Note: the PDK is modified. The flow below ran on ASAP7 with modified .lib files, in which the cells' delays, pin capacitances and power were randomly rescaled. The results are therefore not those of the original ASAP7. The other PDK files (.lef, .gds, wire RC) are unchanged.

### src/rtl/ped_request_unit_pkg.sv
// Shared types and constants for the pedestrian request unit.
// Holds the FSM state encoding, the default timing constants, the display
// and statistics widths, and a saturating increment helper.
package ped_pkg;

    typedef enum logic [1:0] {
        IDLE     = 2'b00,
        ARMED    = 2'b01,
        SERVING  = 2'b10,
        COOLDOWN = 2'b11
    } ped_state_e;

    localparam int unsigned DEF_DEBOUNCE_CYCLES = 4;
    localparam int unsigned DEF_CROSSING_TIME   = 15;
    localparam int unsigned DEF_COOLDOWN_CYCLES = 8;

    localparam int unsigned CD_W   = 5;
    localparam int unsigned WAIT_W = 8;

    // Increment that sticks at all-ones instead of wrapping.
    function automatic logic [WAIT_W-1:0] sat_inc_wait(input logic [WAIT_W-1:0] v);
        return (v == {WAIT_W{1'b1}}) ? v : v + WAIT_W'(1);
    endfunction

endpackage

### src/rtl/ped_request_unit_if.sv
// Kerb-side / controller signal bundle of the pedestrian request unit.
//   button_raw         raw push-button level (1 = pressed)
//   pedestrian_light   controller walk signal (1 = crossing granted)
//   pedestrian_request held request to the controller
//   wait_lamp          "WAIT" indicator
//   walk_countdown     remaining walk time, 0 when not serving
//   last_wait          request-to-grant cycles of the last served request
// master drives the button and light; slave is the request unit.
interface ped_request_unit_if;
    import ped_pkg::*;

    logic              button_raw;
    logic              pedestrian_light;
    logic              pedestrian_request;
    logic              wait_lamp;
    logic [CD_W-1:0]   walk_countdown;
    logic [WAIT_W-1:0] last_wait;

    modport master (
        output button_raw,
        output pedestrian_light,
        input  pedestrian_request,
        input  wait_lamp,
        input  walk_countdown,
        input  last_wait
    );

    modport slave (
        input  button_raw,
        input  pedestrian_light,
        output pedestrian_request,
        output wait_lamp,
        output walk_countdown,
        output last_wait
    );

endinterface

### src/rtl/ped_button_debounce.sv
// Button input path: two-flop synchroniser, level debouncer and press pulse.
//   clk, reset    clock, asynchronous active-high reset
//   button_raw_i  asynchronous bouncing button level
//   press_c       high for the cycle in which the debounced level is about
//                 to rise 0->1 (decoded from registered state only)
module ped_button_debounce #(
    parameter int unsigned DEBOUNCE_CYCLES = ped_pkg::DEF_DEBOUNCE_CYCLES
) (
    input  logic clk,
    input  logic reset,
    input  logic button_raw_i,
    output logic press_c
);

    localparam int unsigned CNT_W = (DEBOUNCE_CYCLES > 2) ? $clog2(DEBOUNCE_CYCLES) : 1;
    localparam logic [CNT_W-1:0] CNT_LAST = CNT_W'(DEBOUNCE_CYCLES - 1);

    logic             sync1_q;
    logic             sync2_q;
    logic             db_level_q;
    logic [CNT_W-1:0] cnt_q;
    logic             differ_c;
    logic             accept_c;

    assign differ_c = (sync2_q != db_level_q);
    // Enough consecutive differing samples: the new level is taken this edge.
    assign accept_c = differ_c && (cnt_q == CNT_LAST);
    assign press_c  = accept_c && sync2_q;

    // Synchroniser and debounce counter.
    always_ff @(posedge clk or posedge reset) begin
        if (reset) begin
            sync1_q    <= 1'b0;
            sync2_q    <= 1'b0;
            db_level_q <= 1'b0;
            cnt_q      <= '0;
        end else begin
            sync1_q <= button_raw_i;
            sync2_q <= sync1_q;
            if (!differ_c) begin
                cnt_q <= '0;
            end else if (accept_c) begin
                db_level_q <= sync2_q;
                cnt_q      <= '0;
            end else begin
                cnt_q <= cnt_q + CNT_W'(1);
            end
        end
    end

endmodule

### src/rtl/ped_request_unit.sv
// Pedestrian push-button front end for the traffic light controller.
// Debounces the button, holds a request until the controller grants the
// crossing, drives the WAIT lamp and walk countdown, and enforces a cooldown
// after each crossing.
//   clk, reset  clock, asynchronous active-high reset
//   bus         ped_request_unit_if.slave (button, light, request, lamp,
//               countdown, last_wait)
// Optional feature macro PED_WAIT_STATS_EN: when defined, last_wait reports
// the request-to-grant cycle count of the last served request (saturating at
// 255); when undefined last_wait is tied to 0.
module ped_request_unit
    import ped_pkg::*;
#(
    parameter int unsigned DEBOUNCE_CYCLES = DEF_DEBOUNCE_CYCLES,
    parameter int unsigned CROSSING_TIME   = DEF_CROSSING_TIME,
    parameter int unsigned COOLDOWN_CYCLES = DEF_COOLDOWN_CYCLES
) (
    input  logic               clk,
    input  logic               reset,
    ped_request_unit_if.slave  bus
);

    localparam int unsigned COOL_W = $clog2(COOLDOWN_CYCLES + 1);
    localparam logic [CD_W-1:0]   CD_LOAD   = CD_W'(CROSSING_TIME);
    localparam logic [COOL_W-1:0] COOL_LOAD = COOL_W'(COOLDOWN_CYCLES - 1);

    ped_state_e        state_q;
    logic              pending_q;
    logic              req_q;
    logic [CD_W-1:0]   countdown_q;
    logic [COOL_W-1:0] cool_q;
    logic              press_c;
    logic              light;

    assign light = bus.pedestrian_light;

    ped_button_debounce #(
        .DEBOUNCE_CYCLES (DEBOUNCE_CYCLES)
    ) u_debounce (
        .clk          (clk),
        .reset        (reset),
        .button_raw_i (bus.button_raw),
        .press_c      (press_c)
    );

    // Request FSM with registered request and countdown.
    always_ff @(posedge clk or posedge reset) begin
        if (reset) begin
            state_q     <= IDLE;
            pending_q   <= 1'b0;
            req_q       <= 1'b0;
            countdown_q <= '0;
            cool_q      <= '0;
        end else begin
            case (state_q)
                IDLE: begin
                    // An unsolicited grant takes priority over a coincident press.
                    if (light) begin
                        state_q     <= SERVING;
                        countdown_q <= CD_LOAD;
                    end else if (press_c) begin
                        state_q <= ARMED;
                        req_q   <= 1'b1;
                    end
                end
                ARMED: begin
                    // Presses here are dropped, including one coincident with the grant.
                    if (light) begin
                        state_q     <= SERVING;
                        req_q       <= 1'b0;
                        countdown_q <= CD_LOAD;
                    end
                end
                SERVING: begin
                    if (!light) begin
                        state_q     <= COOLDOWN;
                        countdown_q <= '0;
                        cool_q      <= COOL_LOAD;
                    end else if (countdown_q != '0) begin
                        countdown_q <= countdown_q - CD_W'(1);
                    end
                    if (press_c) begin
                        pending_q <= 1'b1;
                    end
                end
                COOLDOWN: begin
                    // A press in the last cooldown cycle still counts.
                    if (cool_q == '0) begin
                        pending_q <= 1'b0;
                        if (pending_q || press_c) begin
                            state_q <= ARMED;
                            req_q   <= 1'b1;
                        end else begin
                            state_q <= IDLE;
                        end
                    end else begin
                        cool_q <= cool_q - COOL_W'(1);
                        if (press_c) begin
                            pending_q <= 1'b1;
                        end
                    end
                end
                default: begin
                    state_q <= IDLE;
                end
            endcase
        end
    end

    assign bus.pedestrian_request = req_q;
    assign bus.wait_lamp          = req_q;
    assign bus.walk_countdown     = countdown_q;

`ifdef PED_WAIT_STATS_EN
    logic [WAIT_W-1:0] wait_q;
    logic [WAIT_W-1:0] last_wait_q;

    // Wait counter rests at 0 outside ARMED, so it starts from 0 on entry.
    always_ff @(posedge clk or posedge reset) begin
        if (reset) begin
            wait_q      <= '0;
            last_wait_q <= '0;
        end else begin
            if (state_q == ARMED) begin
                wait_q <= sat_inc_wait(wait_q);
            end else begin
                wait_q <= '0;
            end
            // The grant cycle itself is still an ARMED cycle.
            if ((state_q == ARMED) && light) begin
                last_wait_q <= sat_inc_wait(wait_q);
            end
        end
    end

    assign bus.last_wait = last_wait_q;
`else
    assign bus.last_wait = '0;
`endif

endmodule

### src/flat_wrapper.sv
// flat-port wrapper written by rule: the top's interface ports become plain ports
module ped_request_unit_flat import ped_pkg::*;
#(
    parameter int unsigned DEBOUNCE_CYCLES = DEF_DEBOUNCE_CYCLES,
    parameter int unsigned CROSSING_TIME   = DEF_CROSSING_TIME,
    parameter int unsigned COOLDOWN_CYCLES = DEF_COOLDOWN_CYCLES
)
  (clk, reset, bus_button_raw, bus_pedestrian_light, bus_pedestrian_request, bus_wait_lamp, bus_walk_countdown, bus_last_wait);
  ped_request_unit_if bus_i ();
  input  logic clk;
  input  logic reset;
  input wire logic [$bits(bus_i.button_raw)-1:0] bus_button_raw;
  input wire logic [$bits(bus_i.pedestrian_light)-1:0] bus_pedestrian_light;
  output wire logic [$bits(bus_i.pedestrian_request)-1:0] bus_pedestrian_request;
  output wire logic [$bits(bus_i.wait_lamp)-1:0] bus_wait_lamp;
  output wire logic [$bits(bus_i.walk_countdown)-1:0] bus_walk_countdown;
  output wire logic [$bits(bus_i.last_wait)-1:0] bus_last_wait;
  assign bus_i.button_raw = bus_button_raw;
  assign bus_i.pedestrian_light = bus_pedestrian_light;
  assign bus_pedestrian_request = bus_i.pedestrian_request;
  assign bus_wait_lamp = bus_i.wait_lamp;
  assign bus_walk_countdown = bus_i.walk_countdown;
  assign bus_last_wait = bus_i.last_wait;
  ped_request_unit #(.DEBOUNCE_CYCLES(DEBOUNCE_CYCLES), .CROSSING_TIME(CROSSING_TIME), .COOLDOWN_CYCLES(COOLDOWN_CYCLES)) u_core (.clk(clk), .reset(reset), .bus(bus_i));
endmodule
### config.mk
export PLATFORM = asap7
export DESIGN_NAME = ped_request_unit_flat
export DESIGN_NICKNAME = d
export VERILOG_FILES = /design/src/rtl/ped_request_unit_pkg.sv /design/src/rtl/ped_request_unit_if.sv /design/src/rtl/ped_button_debounce.sv /design/src/rtl/ped_request_unit.sv /design/src/flat_wrapper.sv
export SDC_FILE = /design/constraint.sdc
export NUM_CORES = 1
export LEC_CHECK = 0
export ABC_CLOCK_PERIOD_IN_PS = 570
export BUFFER_PORTS_ARGS = -buffer_cell BUFx2_ASAP7_75t_R
export CORE_ASPECT_RATIO = 2
export CORE_UTILIZATION = 45
export CORNER = TC
export CTS_BUF_LIST = BUFx8_ASAP7_75t_R
export DETAILED_ROUTE_END_ITERATION = 8
export GPL_TIMING_DRIVEN = 1
export HOLD_SLACK_MARGIN = 6.0
export PLACE_DENSITY = 0.7
export SLEW_MARGIN = 30
export SYNTH_ARGS = -nofsm -noshare
export SYNTH_HDL_FRONTEND = slang
export SYNTH_SLANG_ARGS = --single-unit
export TC_NLDM_LIB_FILES = /design/modified/asap7sc7p5t_AO_RVT_TT_nldm_211120.lib /design/modified/asap7sc7p5t_INVBUF_RVT_TT_nldm_220122.lib /design/modified/asap7sc7p5t_OA_RVT_TT_nldm_211120.lib /design/modified/asap7sc7p5t_SIMPLE_RVT_TT_nldm_211120.lib /design/modified/asap7sc7p5t_SEQ_RVT_TT_nldm_220123.lib
### constraint.sdc
# times in ps, capacitances in fF
create_clock -name clk -period 570 [get_ports clk]
set_input_delay 85.5 -clock clk [delete_from_list [all_inputs] [get_ports clk]]
set_output_delay 85.5 -clock clk [all_outputs]
set_load 5 [all_outputs]
### asap7_excerpts/config.mk
# Some lines of asap7/config.mk
# The design's config.mk overrides what is set with ?=.
export DONT_USE_CELLS          = *x1p*_ASAP7* *xp*_ASAP7*
export DONT_USE_CELLS          += SDF* ICG*
export MIN_ROUTING_LAYER       ?= M2
export MIN_CLK_ROUTING_LAYER   ?= M4
export MAX_ROUTING_LAYER       ?= M7
### asap7_excerpts/tech.lef
# Some lines of asap7/lef/asap7_tech_1x_201209.lef
LAYER M1
  TYPE ROUTING ;
  DIRECTION VERTICAL ;
  PITCH 0.036 ;
  WIDTH 0.018 ;
END M1
LAYER M2
  TYPE ROUTING ;
  DIRECTION HORIZONTAL ;
  WIDTH 0.018 ;
  PITCH 0.045 0.036 ;
END M2
LAYER M3
  TYPE ROUTING ;
  DIRECTION VERTICAL ;
  PITCH 0.036 ;
  WIDTH 0.018 ;
END M3
LAYER M4
  TYPE ROUTING ;
  DIRECTION HORIZONTAL ;
  PITCH 0.048 ;
  WIDTH 0.024 ;
END M4
LAYER M5
  TYPE ROUTING ;
  DIRECTION VERTICAL ;
  PITCH 0.048 ;
  WIDTH 0.024 ;
END M5
LAYER M6
  TYPE ROUTING ;
  DIRECTION HORIZONTAL ;
  PITCH 0.064 ;
  WIDTH 0.032 ;
END M6
LAYER M7
  TYPE ROUTING ;
  DIRECTION VERTICAL ;
  PITCH 0.064 ;
  WIDTH 0.032 ;
  TYPE ROUTING ;
  DIRECTION VERTICAL ;
END M7
# Some lines of asap7/lef/asap7sc7p5t_28_R_1x_220121a.lef
SITE asap7sc7p5t
  CLASS CORE ;
  SIZE 0.054 BY 0.270 ;
END asap7sc7p5t
### asap7_excerpts/setRC.tcl
# Some lines of asap7/setRC.tcl
# Resistance in kohm and capacitance in fF, per um of wire. Final timing uses extracted values instead.
set_layer_rc -layer M2 -resistance 4.62311E-02 -capacitance 1.84542E-01
set_layer_rc -layer M3 -resistance 3.63251E-02 -capacitance 1.53955E-01
set_layer_rc -layer M4 -resistance 2.03083E-02 -capacitance 1.89434E-01
set_layer_rc -layer M5 -resistance 1.93005E-02 -capacitance 1.71593E-01
set_layer_rc -layer M6 -resistance 1.18619E-02 -capacitance 1.76146E-01
set_layer_rc -layer M7 -resistance 1.25311E-02 -capacitance 1.47030E-01
set_wire_rc -signal -resistance 3.23151E-02 -capacitance 1.73323E-01
set_wire_rc -clock -resistance 5.13971E-02 -capacitance 1.44549E-01
### asap7_excerpts/modified/cells.lib
/* modified .lib (not the original values) */
/* Excerpt of the modified library that the flow read. Cells: for some kinds of gate, the type with
   the most total area after synthesis of the first run. Some cells of the worst setup path after
   synthesis of the first run are included. Some of that path's arcs have their delay table, with
   only the index points near the path's slews and loads. Where several tables fit an arc's edges,
   the slowest sets its delay; tables that set no delay on this path are left out. Further tables
   are examples, with their first few index points only. All files have the units and conditions of
   the first. Other cells, attributes and tables are omitted. */
/* /design/modified/asap7sc7p5t_AO_RVT_TT_nldm_211120.lib (modified) */
library (asap7sc7p5t_AO_RVT_TT_nldm_211120) {
  delay_model : table_lookup;
  capacitive_load_unit (1,ff);
  leakage_power_unit : "1pW";
  time_unit : "1ps";
  voltage_unit : "1V";
  input_threshold_pct_fall : 50;
  input_threshold_pct_rise : 50;
  nom_voltage : 0.7;
  output_threshold_pct_fall : 50;
  output_threshold_pct_rise : 50;
  slew_lower_threshold_pct_fall : 10;
  slew_lower_threshold_pct_rise : 10;
  slew_upper_threshold_pct_fall : 90;
  slew_upper_threshold_pct_rise : 90;
  lu_table_template (delay_template_7x7_x1) {
    variable_1 : input_net_transition;
    variable_2 : total_output_net_capacitance;
  }
  power_lut_template (power_template_7x7_x1) {
    variable_1 : input_transition_time;
    variable_2 : total_output_net_capacitance;
  }
  cell (AO21x1_ASAP7_75t_R) {
    area : 0.08748;
    leakage_power () {
      value : 74.0131;
    }
    pin (Y) {
      direction : output;
      function : "(A1 * A2) + (B)";
      internal_power () {
        related_pin : "B";
        when : "(!A1 * !A2)";
        rise_power (power_template_7x7_x1) {
          index_1 ("5, 10, 20");
          index_2 ("0.72, 1.44, 2.88");
          values ( \
            "0.145544, 0.151381, 0.156161", \
            "0.139553, 0.145061, 0.150016", \
            "0.133684, 0.138326, 0.144579" \
          );
        }
      }
    }
    pin (A1) {
      direction : input;
      capacitance : 0.539344;
    }
    pin (A2) {
      direction : input;
      capacitance : 0.552919;
    }
    pin (B) {
      direction : input;
      capacitance : 0.553615;
    }
  }
  cell (AO32x1_ASAP7_75t_R) {
    area : 0.11664;
    pin (Y) {
      direction : output;
      function : "(A1 * A2 * A3) + (B1 * B2)";
      timing () {
        related_pin : "A2";
        timing_sense : positive_unate;
        timing_type : combinational;
        when : "(A1 * A3 * B1 * !B2)";
        cell_fall (delay_template_7x7_x1) {
          index_1 ("5, 10, 20");
          index_2 ("0.72, 1.44, 2.88");
          values ( \
            "32.6548, 36.6436, 43.309", \
            "34.24, 38.2269, 44.9069", \
            "37.261, 41.264, 47.931" \
          );
        }
      }
    }
    pin (A1) {
      direction : input;
      capacitance : 0.487327;
    }
    pin (A2) {
      direction : input;
      capacitance : 0.404366;
    }
    pin (A3) {
      direction : input;
      capacitance : 0.451367;
    }
    pin (B1) {
      direction : input;
      capacitance : 0.429759;
    }
    pin (B2) {
      direction : input;
      capacitance : 0.389099;
    }
  }
  cell (AOI21x1_ASAP7_75t_R) {
    area : 0.11664;
    pin (Y) {
      direction : output;
      function : "(!A1 * !B) + (!A2 * !B)";
      timing () {
        related_pin : "B";
        timing_sense : negative_unate;
        timing_type : combinational;
        when : "(A1 * !A2)";
        cell_rise (delay_template_7x7_x1) {
          index_1 ("10, 20");
          index_2 ("0.36, 0.72");
          values ( \
            "12.0565, 13.7523", \
            "15.3002, 17.4103" \
          );
        }
      }
    }
    pin (A1) {
      direction : input;
      capacitance : 1.07914;
    }
    pin (A2) {
      direction : input;
      capacitance : 0.93439;
    }
    pin (B) {
      direction : input;
      capacitance : 1.10034;
    }
  }
}
/* /design/modified/asap7sc7p5t_INVBUF_RVT_TT_nldm_220122.lib (modified) */
library (asap7sc7p5t_INVBUF_RVT_TT_nldm_211120) {
  lu_table_template (delay_template_7x7_x1) {
    variable_1 : input_net_transition;
    variable_2 : total_output_net_capacitance;
  }
  cell (BUFx2_ASAP7_75t_R) {
    area : 0.0729;
    leakage_power () {
      value : 80.4913;
    }
    pin (Y) {
      direction : output;
      function : "A";
      timing () {
        related_pin : "A";
        timing_sense : positive_unate;
        timing_type : combinational;
        cell_rise (delay_template_7x7_x1) {
          index_1 ("5, 10");
          index_2 ("1.44, 2.88, 5.76");
          values ( \
            "19.8814, 23.7739, 30.7881", \
            "21.9683, 25.779, 32.9218" \
          );
        }
      }
    }
    pin (A) {
      direction : input;
      capacitance : 0.518251;
    }
  }
  cell (INVx1_ASAP7_75t_R) {
    area : 0.04374;
    leakage_power () {
      value : 36.8343;
    }
    pin (Y) {
      direction : output;
      function : "!A";
      timing () {
        related_pin : "A";
        timing_sense : negative_unate;
        timing_type : combinational;
        cell_rise (delay_template_7x7_x1) {
          index_1 ("5, 10");
          index_2 ("0.72, 1.44");
          values ( \
            "9.32465, 13.2857", \
            "11.7441, 15.6815" \
          );
        }
      }
    }
    pin (A) {
      direction : input;
      capacitance : 0.626127;
    }
  }
}
/* /design/modified/asap7sc7p5t_OA_RVT_TT_nldm_211120.lib (modified) */
library (asap7sc7p5t_OA_RVT_TT_nldm_211120) {
  lu_table_template (delay_template_7x7_x1) {
    variable_1 : input_net_transition;
    variable_2 : total_output_net_capacitance;
  }
  cell (OA21x2_ASAP7_75t_R) {
    area : 0.10206;
    leakage_power () {
      value : 142.258;
    }
    pin (Y) {
      direction : output;
      function : "(A1 * B) + (A2 * B)";
      timing () {
        related_pin : "A1";
        timing_sense : positive_unate;
        timing_type : combinational;
        cell_rise (delay_template_7x7_x1) {
          index_1 ("5, 10, 20");
          index_2 ("1.44, 2.88, 5.76");
          values ( \
            "21.8763, 25.7012, 32.3399", \
            "23.4537, 27.276, 33.9065", \
            "26.8869, 30.6512, 37.2934" \
          );
        }
      }
    }
    pin (A1) {
      direction : input;
      capacitance : 0.504762;
    }
    pin (A2) {
      direction : input;
      capacitance : 0.532251;
    }
    pin (B) {
      direction : input;
      capacitance : 0.521115;
    }
  }
}
/* /design/modified/asap7sc7p5t_SIMPLE_RVT_TT_nldm_211120.lib (modified) */
library (asap7sc7p5t_SIMPLE_RVT_TT_nldm_211120) {
  lu_table_template (delay_template_7x7_x1) {
    variable_1 : input_net_transition;
    variable_2 : total_output_net_capacitance;
  }
  power_lut_template (power_template_7x7_x1) {
    variable_1 : input_transition_time;
    variable_2 : total_output_net_capacitance;
  }
  cell (AND2x2_ASAP7_75t_R) {
    area : 0.08748;
    leakage_power () {
      value : 140.799;
    }
    pin (Y) {
      direction : output;
      function : "(A * B)";
      timing () {
        related_pin : "A";
        timing_sense : positive_unate;
        timing_type : combinational;
        cell_fall (delay_template_7x7_x1) {
          index_1 ("40, 80");
          index_2 ("1.44, 2.88");
          values ( \
            "46.8079, 51.4821", \
            "61.334, 66.3531" \
          );
        }
      }
    }
    pin (A) {
      direction : input;
      capacitance : 0.44466;
    }
    pin (B) {
      direction : input;
      capacitance : 0.484216;
    }
  }
  cell (NAND2x1_ASAP7_75t_R) {
    area : 0.08748;
    leakage_power () {
      value : 80.2872;
    }
    pin (Y) {
      direction : output;
      function : "(!A) + (!B)";
      timing () {
        related_pin : "A";
        timing_sense : negative_unate;
        timing_type : combinational;
        cell_rise (delay_template_7x7_x1) {
          index_1 ("5, 10, 20");
          index_2 ("0.72, 1.44");
          values ( \
            "13.6978, 17.6105", \
            "15.9621, 20.0033", \
            "20.7909, 24.7559" \
          );
        }
      }
      internal_power () {
        related_pin : "B";
        rise_power (power_template_7x7_x1) {
          index_1 ("5, 10");
          index_2 ("0.72, 1.44");
          values ( \
            "0.180322, 0.187495", \
            "0.173228, 0.178848" \
          );
        }
      }
    }
    pin (A) {
      direction : input;
      capacitance : 0.841656;
    }
    pin (B) {
      direction : input;
      capacitance : 0.841781;
    }
  }
  cell (NOR2x1_ASAP7_75t_R) {
    area : 0.08748;
    leakage_power () {
      value : 67.2915;
    }
    pin (Y) {
      direction : output;
      function : "(!A * !B)";
    }
    pin (A) {
      direction : input;
      capacitance : 0.881197;
    }
    pin (B) {
      direction : input;
      capacitance : 0.895118;
    }
  }
  cell (NOR2x2_ASAP7_75t_R) {
    area : 0.1458;
    pin (Y) {
      direction : output;
      function : "(!A * !B)";
      timing () {
        related_pin : "B";
        timing_sense : negative_unate;
        timing_type : combinational;
        cell_fall (delay_template_7x7_x1) {
          index_1 ("80, 160, 320");
          index_2 ("2.88, 5.76");
          values ( \
            "40.0008, 53.9842", \
            "53.6293, 72.6657", \
            "72.3907, 97.8804" \
          );
        }
      }
    }
    pin (A) {
      direction : input;
      capacitance : 1.6991;
    }
    pin (B) {
      direction : input;
      capacitance : 1.80473;
    }
  }
  cell (OR4x1_ASAP7_75t_R) {
    area : 0.10206;
    leakage_power () {
      value : 70.1733;
    }
    pin (Y) {
      direction : output;
      function : "(A) + (B) + (C) + (D)";
      timing () {
        related_pin : "A";
        timing_sense : positive_unate;
        timing_type : combinational;
        cell_rise (delay_template_7x7_x1) {
          index_1 ("5, 10");
          index_2 ("0.72, 1.44");
          values ( \
            "18.6252, 22.8558", \
            "20.9641, 25.1748" \
          );
        }
      }
    }
    pin (A) {
      direction : input;
      capacitance : 0.566366;
    }
    pin (B) {
      direction : input;
      capacitance : 0.524262;
    }
    pin (C) {
      direction : input;
      capacitance : 0.520388;
    }
    pin (D) {
      direction : input;
      capacitance : 0.53887;
    }
  }
  cell (TIEHIx1_ASAP7_75t_R) {
    area : 0.04374;
    leakage_power () {
      value : 0.657625;
    }
    pin (H) {
      direction : output;
      function : "1";
    }
  }
  cell (XOR2x2_ASAP7_75t_R) {
    area : 0.16038;
    leakage_power () {
      value : 148.363;
    }
    pin (Y) {
      direction : output;
      function : "(A * !B) + (!A * B)";
      timing () {
        related_pin : "A";
        timing_sense : positive_unate;
        timing_type : combinational;
        when : "!B";
        cell_rise (delay_template_7x7_x1) {
          index_1 ("5, 10, 20");
          index_2 ("1.44, 2.88, 5.76");
          values ( \
            "37.4037, 43.7472, 54.6189", \
            "39.3624, 45.7016, 56.5731", \
            "42.9943, 49.3039, 60.1375" \
          );
        }
      }
    }
    pin (A) {
      direction : input;
      capacitance : 0.994504;
    }
    pin (B) {
      direction : input;
      capacitance : 1.04979;
    }
  }
}
/* /design/modified/asap7sc7p5t_SEQ_RVT_TT_nldm_220123.lib (modified) */
library (asap7sc7p5t_SEQ_RVT_TT_nldm_220123) {
  lu_table_template (delay_template_7x7) {
    variable_1 : input_net_transition;
    variable_2 : total_output_net_capacitance;
  }
  power_lut_template (passive_power_template_7x1) {
    variable_1 : input_transition_time;
  }
  cell (DFFASRHQNx1_ASAP7_75t_R) {
    area : 0.37908;
    leakage_power () {
      value : 357.808;
    }
    pin (QN) {
      direction : output;
      function : "IQN";
      timing () {
        related_pin : "CLK";
        timing_sense : non_unate;
        timing_type : rising_edge;
        cell_rise (delay_template_7x7) {
          index_1 ("5, 10");
          index_2 ("1.44, 2.88, 5.76");
          values ( \
            "93.7445, 107.903, 131.32", \
            "96.6047, 110.772, 134.192" \
          );
        }
      }
    }
    pin (CLK) {
      direction : input;
      capacitance : 0.513818;
      internal_power () {
        when : "(!D * !RESETN * !SETN * !QN)";
        rise_power (passive_power_template_7x1) {
          index_1 ("5, 10, 20");
          values ( \
            "0.331097, 0.327494, 0.321443" \
          );
        }
      }
    }
    pin (D) {
      direction : input;
      capacitance : 0.623464;
    }
    pin (RESETN) {
      direction : input;
      capacitance : 0.821167;
    }
    pin (SETN) {
      direction : input;
      capacitance : 1.19819;
    }
    ff (IQN,IQNN) {
      clear : "!SETN";
      clocked_on : "CLK";
      next_state : "!D";
      preset : "!RESETN";
    }
  }
}
Results with the modified .lib:
Yosys cells after proc, flatten, opt, wreduce, memory -nomap -nowiden. Index checks and enable logic that the tools add are counted.

Reductions and logical operators: 15. Add/sub/neg operators: 3. Equality and inequality tests: 15. Mux-type cells: 25.

Operator list (count): $mux 5 (3); $mux 2 (7); $pmux 5 s2 (1); $mux 1 (8); $mux 4 (2); $ne 2x1->1 const B (4); $ne 2x2->1 const B (4); $pmux 2 s4 (1); $pmux 4 s2 (1); $eq 2x2->1 const B (3); $ne 3x2->1 const B (2); $reduce_and 3->1 (2); $reduce_and 6->1 (1); $reduce_bool 5->1 (1); $sub 5x1->5 const B (1); $logic_not 4->1 (1); $reduce_and 4->1 (1); $reduce_bool 2->1 (2); $sub 4x1->4 const B (1); $pmux 1 s3 (1); $reduce_bool 3->1 (1); $add 2x1->2 const B (1); $eq 2x1->1 const B (1); $logic_and 1x1->1 (2); other kinds (6) (6).

Flip-flop bits (word level): 18. Input port bits: 4.

Logic depth before layout (Yosys ltp). Gate-level depths: netlist of the first run.

Depth in word-level cells: 7. Mapped depth: 6. Gate-level depth less buffers: 4.

Hierarchy. From an unflattened synthesis of the first run, not the netlist that was laid out.

Cells, all modules: 115. Area, all modules: 15.732 µm².

Modules (own cells, without submodules): ped_request_unit (area each 12.743 µm², sequential area each 4.928 µm², cells an instance 98, times used 1); ped_button_debounce (area each 2.989 µm², sequential area each 1.895 µm², cells an instance 17, times used 1).

Worst setup path after synthesis of the first run. No wires, ideal clock.

Kind: reg-to-reg. From: reg u_core.state_q[0]. To: reg u_core.state_q[0]. Buffers on the path: 0. Slack: 233.7 ps. Library setup time: 44.4 ps. Arrival: 291.9 ps. Data required time: 525.6 ps. Clock period less this slack: 336.3 ps. Cell stages (with the launch flop): 5. Cell sequence: DFFASRHQNx1 > NOR2x2 > AND2x2 > AO32x1 > AOI21x1.

Word-level cells in the longest chain between the ends: 3.

RTL lines: start: declaration (line ped_request_unit.sv:27) `ped_state_e state_q;`; start signal: assignment (line ped_request_unit.sv:49) `state_q <= IDLE;`; start signal: assignment (line ped_request_unit.sv:59) `state_q <= SERVING;`; start signal: assignment (line ped_request_unit.sv:62) `state_q <= ARMED;`; $eq 2x2->1, or another cell as far along (line ped_request_unit.sv:55) `case (state_q)`; $ne 2x1->1 (no source line), or another cell as far along; $reduce_and 4->1 (no source line).

Several ways; a longest one is shown, not always the timed one. A chain may end at the register's enable or synchronous reset.

Worst setup path in the final report of the first run.
From: reg u_core.state_q[1]. To: reg u_core.state_q[0].

Same word-level chain as after synthesis.

Cells and area after synthesis of the first run, for the excerpt's cell types.
Cells by type: DFFASRHQNx1 (count 18, total area 6.823 µm²); AO21x1 (count 13, total area 1.137 µm²); NAND2x1 (count 9, total area 0.787 µm²); OA21x2 (count 7, total area 0.714 µm²); BUFx2 (count 9, total area 0.656 µm²); INVx1 (count 14, total area 0.612 µm²); AND2x2 (count 6, total area 0.525 µm²); OR4x1 (count 5, total area 0.510 µm²); AO32x1 (count 3, total area 0.350 µm²); XOR2x2 (count 2, total area 0.321 µm²); AOI21x1 (count 2, total area 0.233 µm²); NOR2x1 (count 2, total area 0.175 µm²); NOR2x2 (count 1, total area 0.146 µm²); TIEHIx1 (count 1, total area 0.044 µm²); types not in the excerpt (16) (count 20, total area 2.406 µm²); total (count 112, total area 15.440 µm²).

Cell delays on the worst setup path before layout of the first run. No wires, ideal clock.

Kind: reg-to-reg. Launch clock arrival: 0.0 ps.

Arc by arc: DFFASRHQNx1 (arc CLK->QN, edges rise->rise, input transition 0.0 ps, load 5.46 fF, arc delay 126.0 ps, output arrival 126.0 ps); NOR2x2 (arc B->Y, edges rise->fall, input transition 100.9 ps, load 5.36 fF, arc delay 56.7 ps, output arrival 182.7 ps); AND2x2 (arc A->Y, edges fall->fall, input transition 62.3 ps, load 1.28 fF, arc delay 54.4 ps, output arrival 237.1 ps); AO32x1 (arc A2->Y, edges fall->fall, input transition 16.6 ps, load 1.10 fF, arc delay 38.3 ps, output arrival 275.4 ps); AOI21x1 (arc B->Y, edges fall->rise, input transition 18.8 ps, load 0.62 fF, arc delay 16.4 ps, output arrival 291.9 ps).

Arrival: 291.9 ps. Data required time: 525.6 ps. Slack: 233.7 ps.

Results with the modified .lib:
==> flow_summary.yaml, run 1 <==
run_status:
  status: "finished clean"
clock_network:
  cts_root_buffer: "BUFx8"
  cts-resized-gates: 0
  path_clk_slew_ps: 18
  cts.sinks: 18
  postCtsSetupBuffers: 0
  clock_latency_ps: 52
  ctsHoldBuffers: 0
  cts_tree: "built"
  cts_buffer_depth: 2
  numCtsBuffers: 3
  htree_num_levels: 1
critical_path:
  start_kind: "flop"
  path_class: "flop to flop"
  critPathMaxFanout: 9
  critPathRequiredTime_ps: 587
  end_kind: "flop"
  cp_data_arrival_time_ps: 399
timing:
  setup_tns_ps: 0
  finalCriticalPeriod_ps: 382.3
  fmax_mhz: 2615
  worstMarginPinSlew_ps: 134.7
  setup_viol: 0
  postLayoutSetupSlackWorst_ps: 187.7
  skew_ps: 2.234
  grt_setup_unrepaired: "false"
  drv_slew: 0
  whs_ps: 23.40
  slew_headroom: 0.5790
  fin_crit_sh: 0.6708
  hold_viol: 0
placement:
  finalWeightedCongestion: 0.4942
  placed_area_sq_um: 18.05
  dp.final_hpwl_microns: 212.2
  io_buffers: 10
  post-place-ws_ps: 194.8
  dp.cells: 195
global_routing:
  grt_pass1_vias: 1014
  track_usage: 0.05383
  grt_max_degree: 14
  grt_pass1_wl_microns: 433
  overflow: 0
die:
  ios: 19
  fp-row-count: 30
  start_util: 0.4645
  die_h_microns: 10.28
  die_w_microns: 6.141
  core_sq_um: 33.24
  dieArea_sq_um: 63.14
drt:
  viasPerCell: 5.246
  dr.pass1.iters: 2
  avgRoutedWirePerCell_microns: 1.307
  drc: 0
  wl_microns: 260
  drtIter0Drc: 17
  postRouteAntennaNets: 0
  via_count: 1044
synth:
  synth_top_flop_cell: "DFFASRHQNx1"
  yosysMostFrequentCell: "DFFASRHQNx1"
  yosys_register_bits: 18
  async_reset_ff_frac: 1.000
  syn_area_sq_um: 15.44
  syn_inst: 112
  synth_top_area_share: 0.4419
  synth_area_leader_cell: "DFFASRHQNx1"
  ys_types: 30
  syn_area_per_cell_sq_um: 0.1379
  ys_warn_count: 1
  synth_commonest_cells: "DFFASRHQNx1, INVx1, AO21x1"
  synth_area_leaders: "DFFASRHQNx1, AO21x1, NAND2x1, OA21x2, BUFx2"
  synth.yosys.seq_area_share: 0.4419
run:
  maxCapViolations: 0
cells_and_area:
  fillers: 197
  stdcell_area_sq_um: 18.63
  fin_util: 0.5605
  multiInputGateArea_sq_um: 6.619
  nNetsFinal: 144
  syn_to_final_growth_pct: 20.68
  diodes: 0
  drive_gt1_frac: 0.2734
  layoutNonFillerInstCount: 199
  regArea_sq_um: 6.823
pwr:
  power.density_nw_per_um2: 12080
  finalPower_mw: 0.2250
  ir_drop_mv: 3.289
  power_leakage_nw: 10.05
min_path:
  hold_class: "input pin to asynchronous set/reset pin"
[critical path, stage by stage, from the launching register on]
cell and delay (ps):
DFFASRHQNx1 151, NOR2x2 75, AND2x2 62, AO32x1 40, AOI21x1 18
[layout make-up]
type | instances | area share
well taps | 60 | 0.09390
tie cells | 26 | 0.06103
flip-flops and latches | 18 | 0.3662
clock inverters | 1 | 0.003130
multi-input cells | 63 | 0.3552
repair buffers | 13 | 0.05634
inverters | 15 | 0.03599
clock buffers | 3 | 0.02817
[cell usage in the layout (no fill, tap or decap), drive strengths merged]
cell,count
AND2,6
AND3,3
AND4,1
AND5,2
AO21,13
AO32,3
AOI21,2
AOI211,1
BUF,16
DFFASRHQN,18
INV,16
NAND2,9
NAND3,1
NOR2,3
OA21,7
OA211,1
OAI21,1
OR2,1
OR3,2
OR4,5
TIEHI,18
TIELO,8
XOR2,2
[path summary, 6_finish.rpt]
check / from / endpoint / slack, ps / depth (start not counted)
worst max-delay path: u_core.state_q[1]$_DFFE_PP0P_ / u_core.state_q[0]$_DFFE_PP0P_ / 188 / 4
worst min-delay path: reset / u_core.u_debounce.sync1_q$_DFF_PP0_ / 23 / 2
worst max register to register: u_core.state_q[1]$_DFFE_PP0P_ / u_core.state_q[0]$_DFFE_PP0P_ / 188 / 4
worst min register to register: u_core.u_debounce.sync1_q$_DFF_PP0_ / u_core.u_debounce.sync2_q$_DFF_PP0_ / 79 / 1
max in group asynchronous: reset / u_core.bus.pedestrian_request$_DFFE_PP0P_ / 476 / 3
min in group clk: bus_button_raw / u_core.u_debounce.sync1_q$_DFF_PP0_ / 26 / 1
[kinds of logic (layout without fill, tap and decap cells)]
logic type / Yosys count / in the layout / synth area share
compound gates: 28 / 28 / 0.1841
xor+xnor: 2 / 2 / 0.02077
buf+inv: 29 / 32 / 0.1237
flops: 18 / 18 / 0.4419
other cells: 2 / 26 / 0.005666
simple gates: 33 / 33 / 0.2238
[state kept, by name, summed over array words and instances, names as in the netlist]
register,flops
u_core.bus.walk_countdown,5
u_core.cool_q,4
u_core.state_q,2
u_core.u_debounce.cnt_q,2
u_core.bus.pedestrian_request,1
u_core.pending_q,1
u_core.u_debounce.db_level_q,1
u_core.u_debounce.sync1_q,1
u_core.u_debounce.sync2_q,1
[metal layers]
metal  share of wire  routed length, microns  global-route usage  vias to the layer above
M5             0.058                      15             0.03026                        0
M4             0.058                      15             0.01406                       17
M3              0.57                     149              0.1187                       40
M6                 0                       0                   0                        0
M2              0.31                      80             0.09530                      595
M1                 -                       -                   -                      392
M7                 0                       0                   0                        -
[power breakdown]
| group | switching (mW) | leakage (nW) | internal (mW) | total (mW) |
|---|---|---|---|---|
| sequential | 0.0174 | 3.94 | 0.0672 | 0.0846 |
| clock | 0.0131 | 0.459 | 0.0207 | 0.0338 |
| combinational | 0.0492 | 5.65 | 0.0574 | 0.107 |
Note: power is estimated with default switching activity, not from simulation.
==> run 2, diff against run 1 <==
--- a/config.mk
+++ b/config.mk
@@ -5,7 +5,8 @@
 export SDC_FILE = /design/constraint.sdc
 export NUM_CORES = 1
 export LEC_CHECK = 0
-export ABC_CLOCK_PERIOD_IN_PS = 570
+export ABC_AREA = 1
+export ABC_CLOCK_PERIOD_IN_PS = 390
 export BUFFER_PORTS_ARGS = -buffer_cell BUFx2_ASAP7_75t_R
 export CORE_ASPECT_RATIO = 2
 export CORE_UTILIZATION = 45
==> constraint.sdc (replaced) <==
# times in ps, capacitances in fF
create_clock -name clk -period 390 [get_ports clk]
set_input_delay 58.5 -clock clk [delete_from_list [all_inputs] [get_ports clk]]
set_output_delay 58.5 -clock clk [all_outputs]
set_load 5 [all_outputs]
Results with the modified .lib:
==> flow_summary.yaml, run 2 <==
critical_path:
  critPathRequiredTime_ps: 435
  end_kind: "flop"
  start_kind: "flop"
  cp_data_arrival_time_ps: 407
  r2r_cells: 6
  path_class: "flop to flop"
  critPathMaxFanout: 10
drt:
  routedLengthm2_microns: 85
  wl_microns: 296
  drc: 0
  dr_wl_m3_microns: 180
  via_count: 1134
  wl_m4_microns: 13
  drtIter0Drc: 16
  avgRoutedWirePerCell_microns: 1.281
  viasPerCell: 4.909
  dr.pass1.iters: 2
  postRouteAntennaNets: 0
placement:
  dp.final_hpwl_microns: 251
  post-place-ws_ps: 30.59
  io_buffers: 10
  finalWeightedCongestion: 0.4996
timing:
  postLayoutSetupSlackWorst_ps: 27.92
  hold_viol: 0
  drv_slew: 0
  setup_viol: 0
  fmax_mhz: 2762
  finalCriticalPeriod_ps: 362.1
  slew_headroom: 0.6468
  grt_setup_unrepaired: "false"
  fin_crit_sh: 0.9284
  whs_ps: 19.98
  setup_tns_ps: 0
  worstMarginPinSlew_ps: 113.0
  skew_ps: 1.843
cells_and_area:
  syn_to_final_growth_pct: 20.57
  fillers: 231
  drive_gt1_frac: 0.2335
  diodes: 0
  largest_register_ff_count: 5
  layout_commonest_cell: "INVx1"
  nNetsFinal: 172
  final_cell_mix: "INVx1, NAND2x1, DFFASRHQNx1, TIEHIx1, OAI21x1"
synth:
  ys_types: 24
  yosysMostFrequentCell: "INVx1"
  synth_area_leaders: "DFFASRHQNx1, OAI21x1, NAND2x1, INVx1, NOR2x1"
  async_reset_ff_frac: 1.000
  synth_top_area_share: 0.3836
  ys_warn_count: 1
  synth.yosys.seq_area_share: 0.3836
  syn_area_per_cell_sq_um: 0.1327
  syn_inst: 134
  synth_commonest_cells: "INVx1, DFFASRHQNx1, NAND2x1"
  syn_area_sq_um: 17.79
  synth_area_leader_cell: "DFFASRHQNx1"
  yosys_register_bits: 18
  synth_top_flop_cell: "DFFASRHQNx1"
global_routing:
  track_usage: 0.05549
  grt_pass1_vias: 1229
  grt_pass1_wl_microns: 511
  grt_max_degree: 11
  overflow: 0
clock_network:
  cts_tree: "built"
  clock_latency_ps: 52
  cts-resized-gates: 0
  cts_root_buffer: "BUFx8"
  htree_num_levels: 1
  postCtsSetupBuffers: 0
  cts.sinks: 18
  cts_buffer_depth: 2
  numCtsBuffers: 3
  path_clk_slew_ps: 18
  ctsHoldBuffers: 2
min_path:
  min_path_cells: 2
  hold_class: "input pin to flop"
pwr:
  finalPower_mw: 0.4209
  power_leakage_nw: 10.66
  ir_drop_mv: 5.315
  power.density_nw_per_um2: 19620
die:
  fp-row-count: 32
  start_util: 0.4707
  core_sq_um: 37.79
  dieArea_sq_um: 70.19
  die_w_microns: 6.445
  die_h_microns: 10.89
  ios: 19
run:
  maxCapViolations: 0
run_status:
  status: "finished clean"
## run 2: cell types whose count changed in the layout (fill, tap and decap cells not counted), sizes merged, moves of 5 or more
cell	delta
AO21	-5
OR4	-5
NAND2	+13
AND2	-6
OAI21	+15
INV	+10
NOR2	+9
## run 2: where the power goes
group	total [mW]	internal, mW	switching (mW)
sequential	0.127	0.104	0.0225
clock	0.0497	0.0302	0.0195
combinational	0.244	0.0954	0.149
total	0.421	0.230	0.191
## run 2: cell families after synthesis
| logic type | synth area share |
|---|---|
| AND/OR/NAND/NOR | 0.2369 |
| buffers and inverters | 0.1385 |
| AO/OA/AOI/OAI | 0.2090 |
| flip-flops | 0.3836 |
| XOR/XNOR | 0.02705 |
| other | 0.004918 |
## run 2: through the flow
| step | util | cell area (sq um) | cells |
|---|---|---|---|
| 6_report | 0.5675 | 21.45 | 231 |
| 5_1_grt | 0.5675 | 21.45 | 231 |
| 4_1_cts | 0.5675 | 21.45 | 231 |
| 3_5_place_dp | 0.5482 | 20.72 | 225 |
| 3_3_place_gp | 0.5421 | 20.48 | 223 |
| 2_1_floorplan | - | 18.84 | 158 |
## run 2: final timing paths
path | slack [ps] | from | endpoint
worst max-delay path | 28 | u_core.bus.walk_countdown[0]$_DFFE_PP0P_ | u_core.bus.walk_countdown[1]$_DFFE_PP0P_
worst min-delay path | 20 | bus_button_raw | u_core.u_debounce.sync1_q$_DFF_PP0_
worst max register to register | 28 | u_core.bus.walk_countdown[0]$_DFFE_PP0P_ | u_core.bus.walk_countdown[1]$_DFFE_PP0P_
worst min register to register | 81 | u_core.u_debounce.sync1_q$_DFF_PP0_ | u_core.u_debounce.sync2_q$_DFF_PP0_
max in group asynchronous | 293 | reset | u_core.cool_q[3]$_DFFE_PP0P_
min in group asynchronous | 21 | reset | u_core.u_debounce.sync2_q$_DFF_PP0_
## run 2: area by class of cell
type / count / area [sq um] / area share
flip-flops and latches: 18 / 6.823 / 0.3182
clock buffers: 3 / 0.5249 / 0.02447
clock inverters: 1 / 0.05832 / 0.002719
repair buffers: 17 / 1.371 / 0.06390
inverters: 25 / 1.254 / 0.05846
tie cells: 26 / 1.137 / 0.05303
well taps: 64 / 1.866 / 0.08702
multi-input cells: 77 / 8.413 / 0.3922
## run 2: worst max-delay path: stages (launching register included)
cell	delay, ps
DFFASRHQNx1	124
NAND2x2	44
NOR2x1	41
NAND3x1	34
OAI21x1	51
NAND2x1	41
OAI21x1	17
## run 2: layer usage
| metal | track usage | up-vias | share of wire |
|---|---|---|---|
| M1 | - | 444 | - |
| M2 | 0.08567 | 631 | 0.29 |
| M3 | 0.1368 | 43 | 0.61 |
| M4 | 0.01317 | 16 | 0.044 |
| M5 | 0.02768 | 0 | 0.057 |
| M6 | 0 | 0 | 0 |
| M7 | 0 | - | 0 |
==> run 3, diff against run 2 <==
--- a/config.mk
+++ b/config.mk
@@ -15,7 +15,7 @@
 export DETAILED_ROUTE_END_ITERATION = 8
 export GPL_TIMING_DRIVEN = 1
 export HOLD_SLACK_MARGIN = 6.0
-export PLACE_DENSITY = 0.7
+export PLACE_DENSITY_LB_ADDON = 0.2
 export SLEW_MARGIN = 30
 export SYNTH_ARGS = -nofsm -noshare
 export SYNTH_HDL_FRONTEND = slang
Results with the modified .lib:
==> flow_summary.yaml, run 3 (synthesized netlist as in run 2, its figures left out) <==
run_status:
  status: "finished clean"
global_routing:
  m4_usage: 0.01376
  busiest_layer: "M3"
  grt_pass1_vias: 1151
  grt_max_degree: 19
  grtUsagem3: 0.1351
  overflow: 0
  track_usage: 0.05450
  grt_pass1_wl_microns: 496
  m2_usage: 0.08641
cells_and_area:
  largest_register_ff_count: 5
  diodes: 0
  syn_to_final_growth_pct: 18.93
  regArea_sq_um: 6.823
  layout_commonest_cell: "INVx1"
  final_cell_mix: "INVx1, NAND2x1, DFFASRHQNx1, TIEHIx1, OAI21x1"
  drive_gt1_frac: 0.2256
  fillers: 236
  nNetsFinal: 169
  multiInputGateArea_sq_um: 8.413
pwr:
  ir_drop_mv: 5.318
  power_leakage_nw: 10.48
  power.density_nw_per_um2: 19830
run:
  maxCapViolations: 0
die:
  core_sq_um: 37.79
  dieArea_sq_um: 70.19
  start_util: 0.4707
  die_h_microns: 10.89
  fp-row-count: 32
  die_w_microns: 6.445
  ios: 19
clock_network:
  path_clk_slew_ps: 18
  postCtsSetupBuffers: 0
  htree_num_levels: 1
  cts_buffer_depth: 2
  clock_latency_ps: 52
  cts_tree: "built"
  numCtsBuffers: 3
  cts.sinks: 18
  cts_root_buffer: "BUFx8"
timing:
  fmax_mhz: 2785
  setup_viol: 0
  skew_ps: 2.420
  finalCriticalPeriod_ps: 359.1
  whs_ps: 9.328
  slew_headroom: 0.6513
  setup_tns_ps: 0
  worstMarginPinSlew_ps: 111.6
  postLayoutSetupSlackWorst_ps: 30.91
  grt_setup_unrepaired: "false"
  drv_slew: 0
  hold_viol: 0
  fin_crit_sh: 0.9207
min_path:
  hold_class: "input pin to asynchronous set/reset pin"
critical_path:
  r2r_start: "u_core.bus.walk_countdown[0]$_DFFE_PP0P_"
  critPathMaxFanout: 10
  r2r_slack_ps: 31
  path_class: "flop to flop"
  cp_data_arrival_time_ps: 402
  worstSetupStartpoint: "u_core.bus.walk_countdown[0]$_DFFE_PP0P_"
  start_kind: "flop"
  critPathRequiredTime_ps: 433
  end_kind: "flop"
drt:
  drc: 0
  wl_m4_microns: 12
  via_count: 1096
  wl_microns: 291
  dr.pass1.iters: 2
  postRouteAntennaNets: 0
  routedLengthm2_microns: 83
  drtIter0Drc: 10
  avgRoutedWirePerCell_microns: 1.276
  viasPerCell: 4.807
  dr_wl_m3_microns: 180
placement:
  io_buffers: 10
  finalWeightedCongestion: 0.5069
  dp.final_hpwl_microns: 250
  post-place-ws_ps: 31.52
-- run 3: cell count changes in the layout (fill, tap and decap cells not counted) --
cell    before  now
BUFx4f       2    0
INVx1       20   19
INVx2        4    5
BUFx2       12   11
-- run 3: per-layer routing --
| layer | share of wire | vias to the layer above |
|---|---|---|
| M1 | - | 438 |
| M2 | 0.29 | 612 |
| M3 | 0.62 | 30 |
| M4 | 0.041 | 16 |
| M5 | 0.048 | 0 |
| M6 | 0 | 0 |
| M7 | 0 | - |
-- run 3: worst paths after layout --
check                                                      endpoint  cells past startpoint
min in group clk                u_core.u_debounce.sync1_q$_DFF_PP0_                      2
max                        u_core.bus.walk_countdown[1]$_DFFE_PP0P_                      6
max in group asynchronous  u_core.bus.walk_countdown[4]$_DFFE_PP0P_                      2
min reg2reg                     u_core.u_debounce.sync2_q$_DFF_PP0_                      1
min                        u_core.u_debounce.db_level_q$_DFFE_PP0P_                      2
max reg2reg                u_core.bus.walk_countdown[1]$_DFFE_PP0P_                      6
-- run 3: layout make-up --
class	count	share of cell area
multi-input combinational	77	0.3977
tap	64	0.08821
inverter	25	0.05996
sequential	18	0.3225
clock buffer	3	0.02481
timing repair buffer	14	0.05031
clock inverter	1	0.002757
tie	26	0.05376
-- run 3: worst max-delay path, stage by stage, from the launching register on --
cell and delay (ps):
DFFASRHQNx1 124, NAND2x2 44, NOR2x1 42, NAND3x1 34, OAI21x1 50, NAND2x1 38
OAI21x1 17
-- run 3: metrics by stage --
stage / utilization / instances / cell area, sq um / power, mW
after detailed placement: 0.5421 / 223 / 20.48 / 0.3738
after global routing: 0.5598 / 228 / 21.16 / 0.4361
after global placement: 0.5421 / 223 / 20.48 / 0.3689
after floorplan: - / 158 / 18.84 / 0.3537
after CTS: 0.5594 / 228 / 21.14 / 0.4232
final: 0.5598 / 228 / 21.16 / 0.4196
-- run 3: what timing repair did --
action,CTS,global route
hold buffers,1,0
resized for setup,0,0
hold endpoints to repair,1,0
-- run 3: where the power goes --
group	leakage [nW]	switching [mW]	internal [mW]	total, mW
Sequential	3.86	0.0244	0.104	0.129
Combinational	6.16	0.147	0.0948	0.241
Clock	0.459	0.0192	0.0302	0.0494
Total	10.5	0.190	0.229	0.420
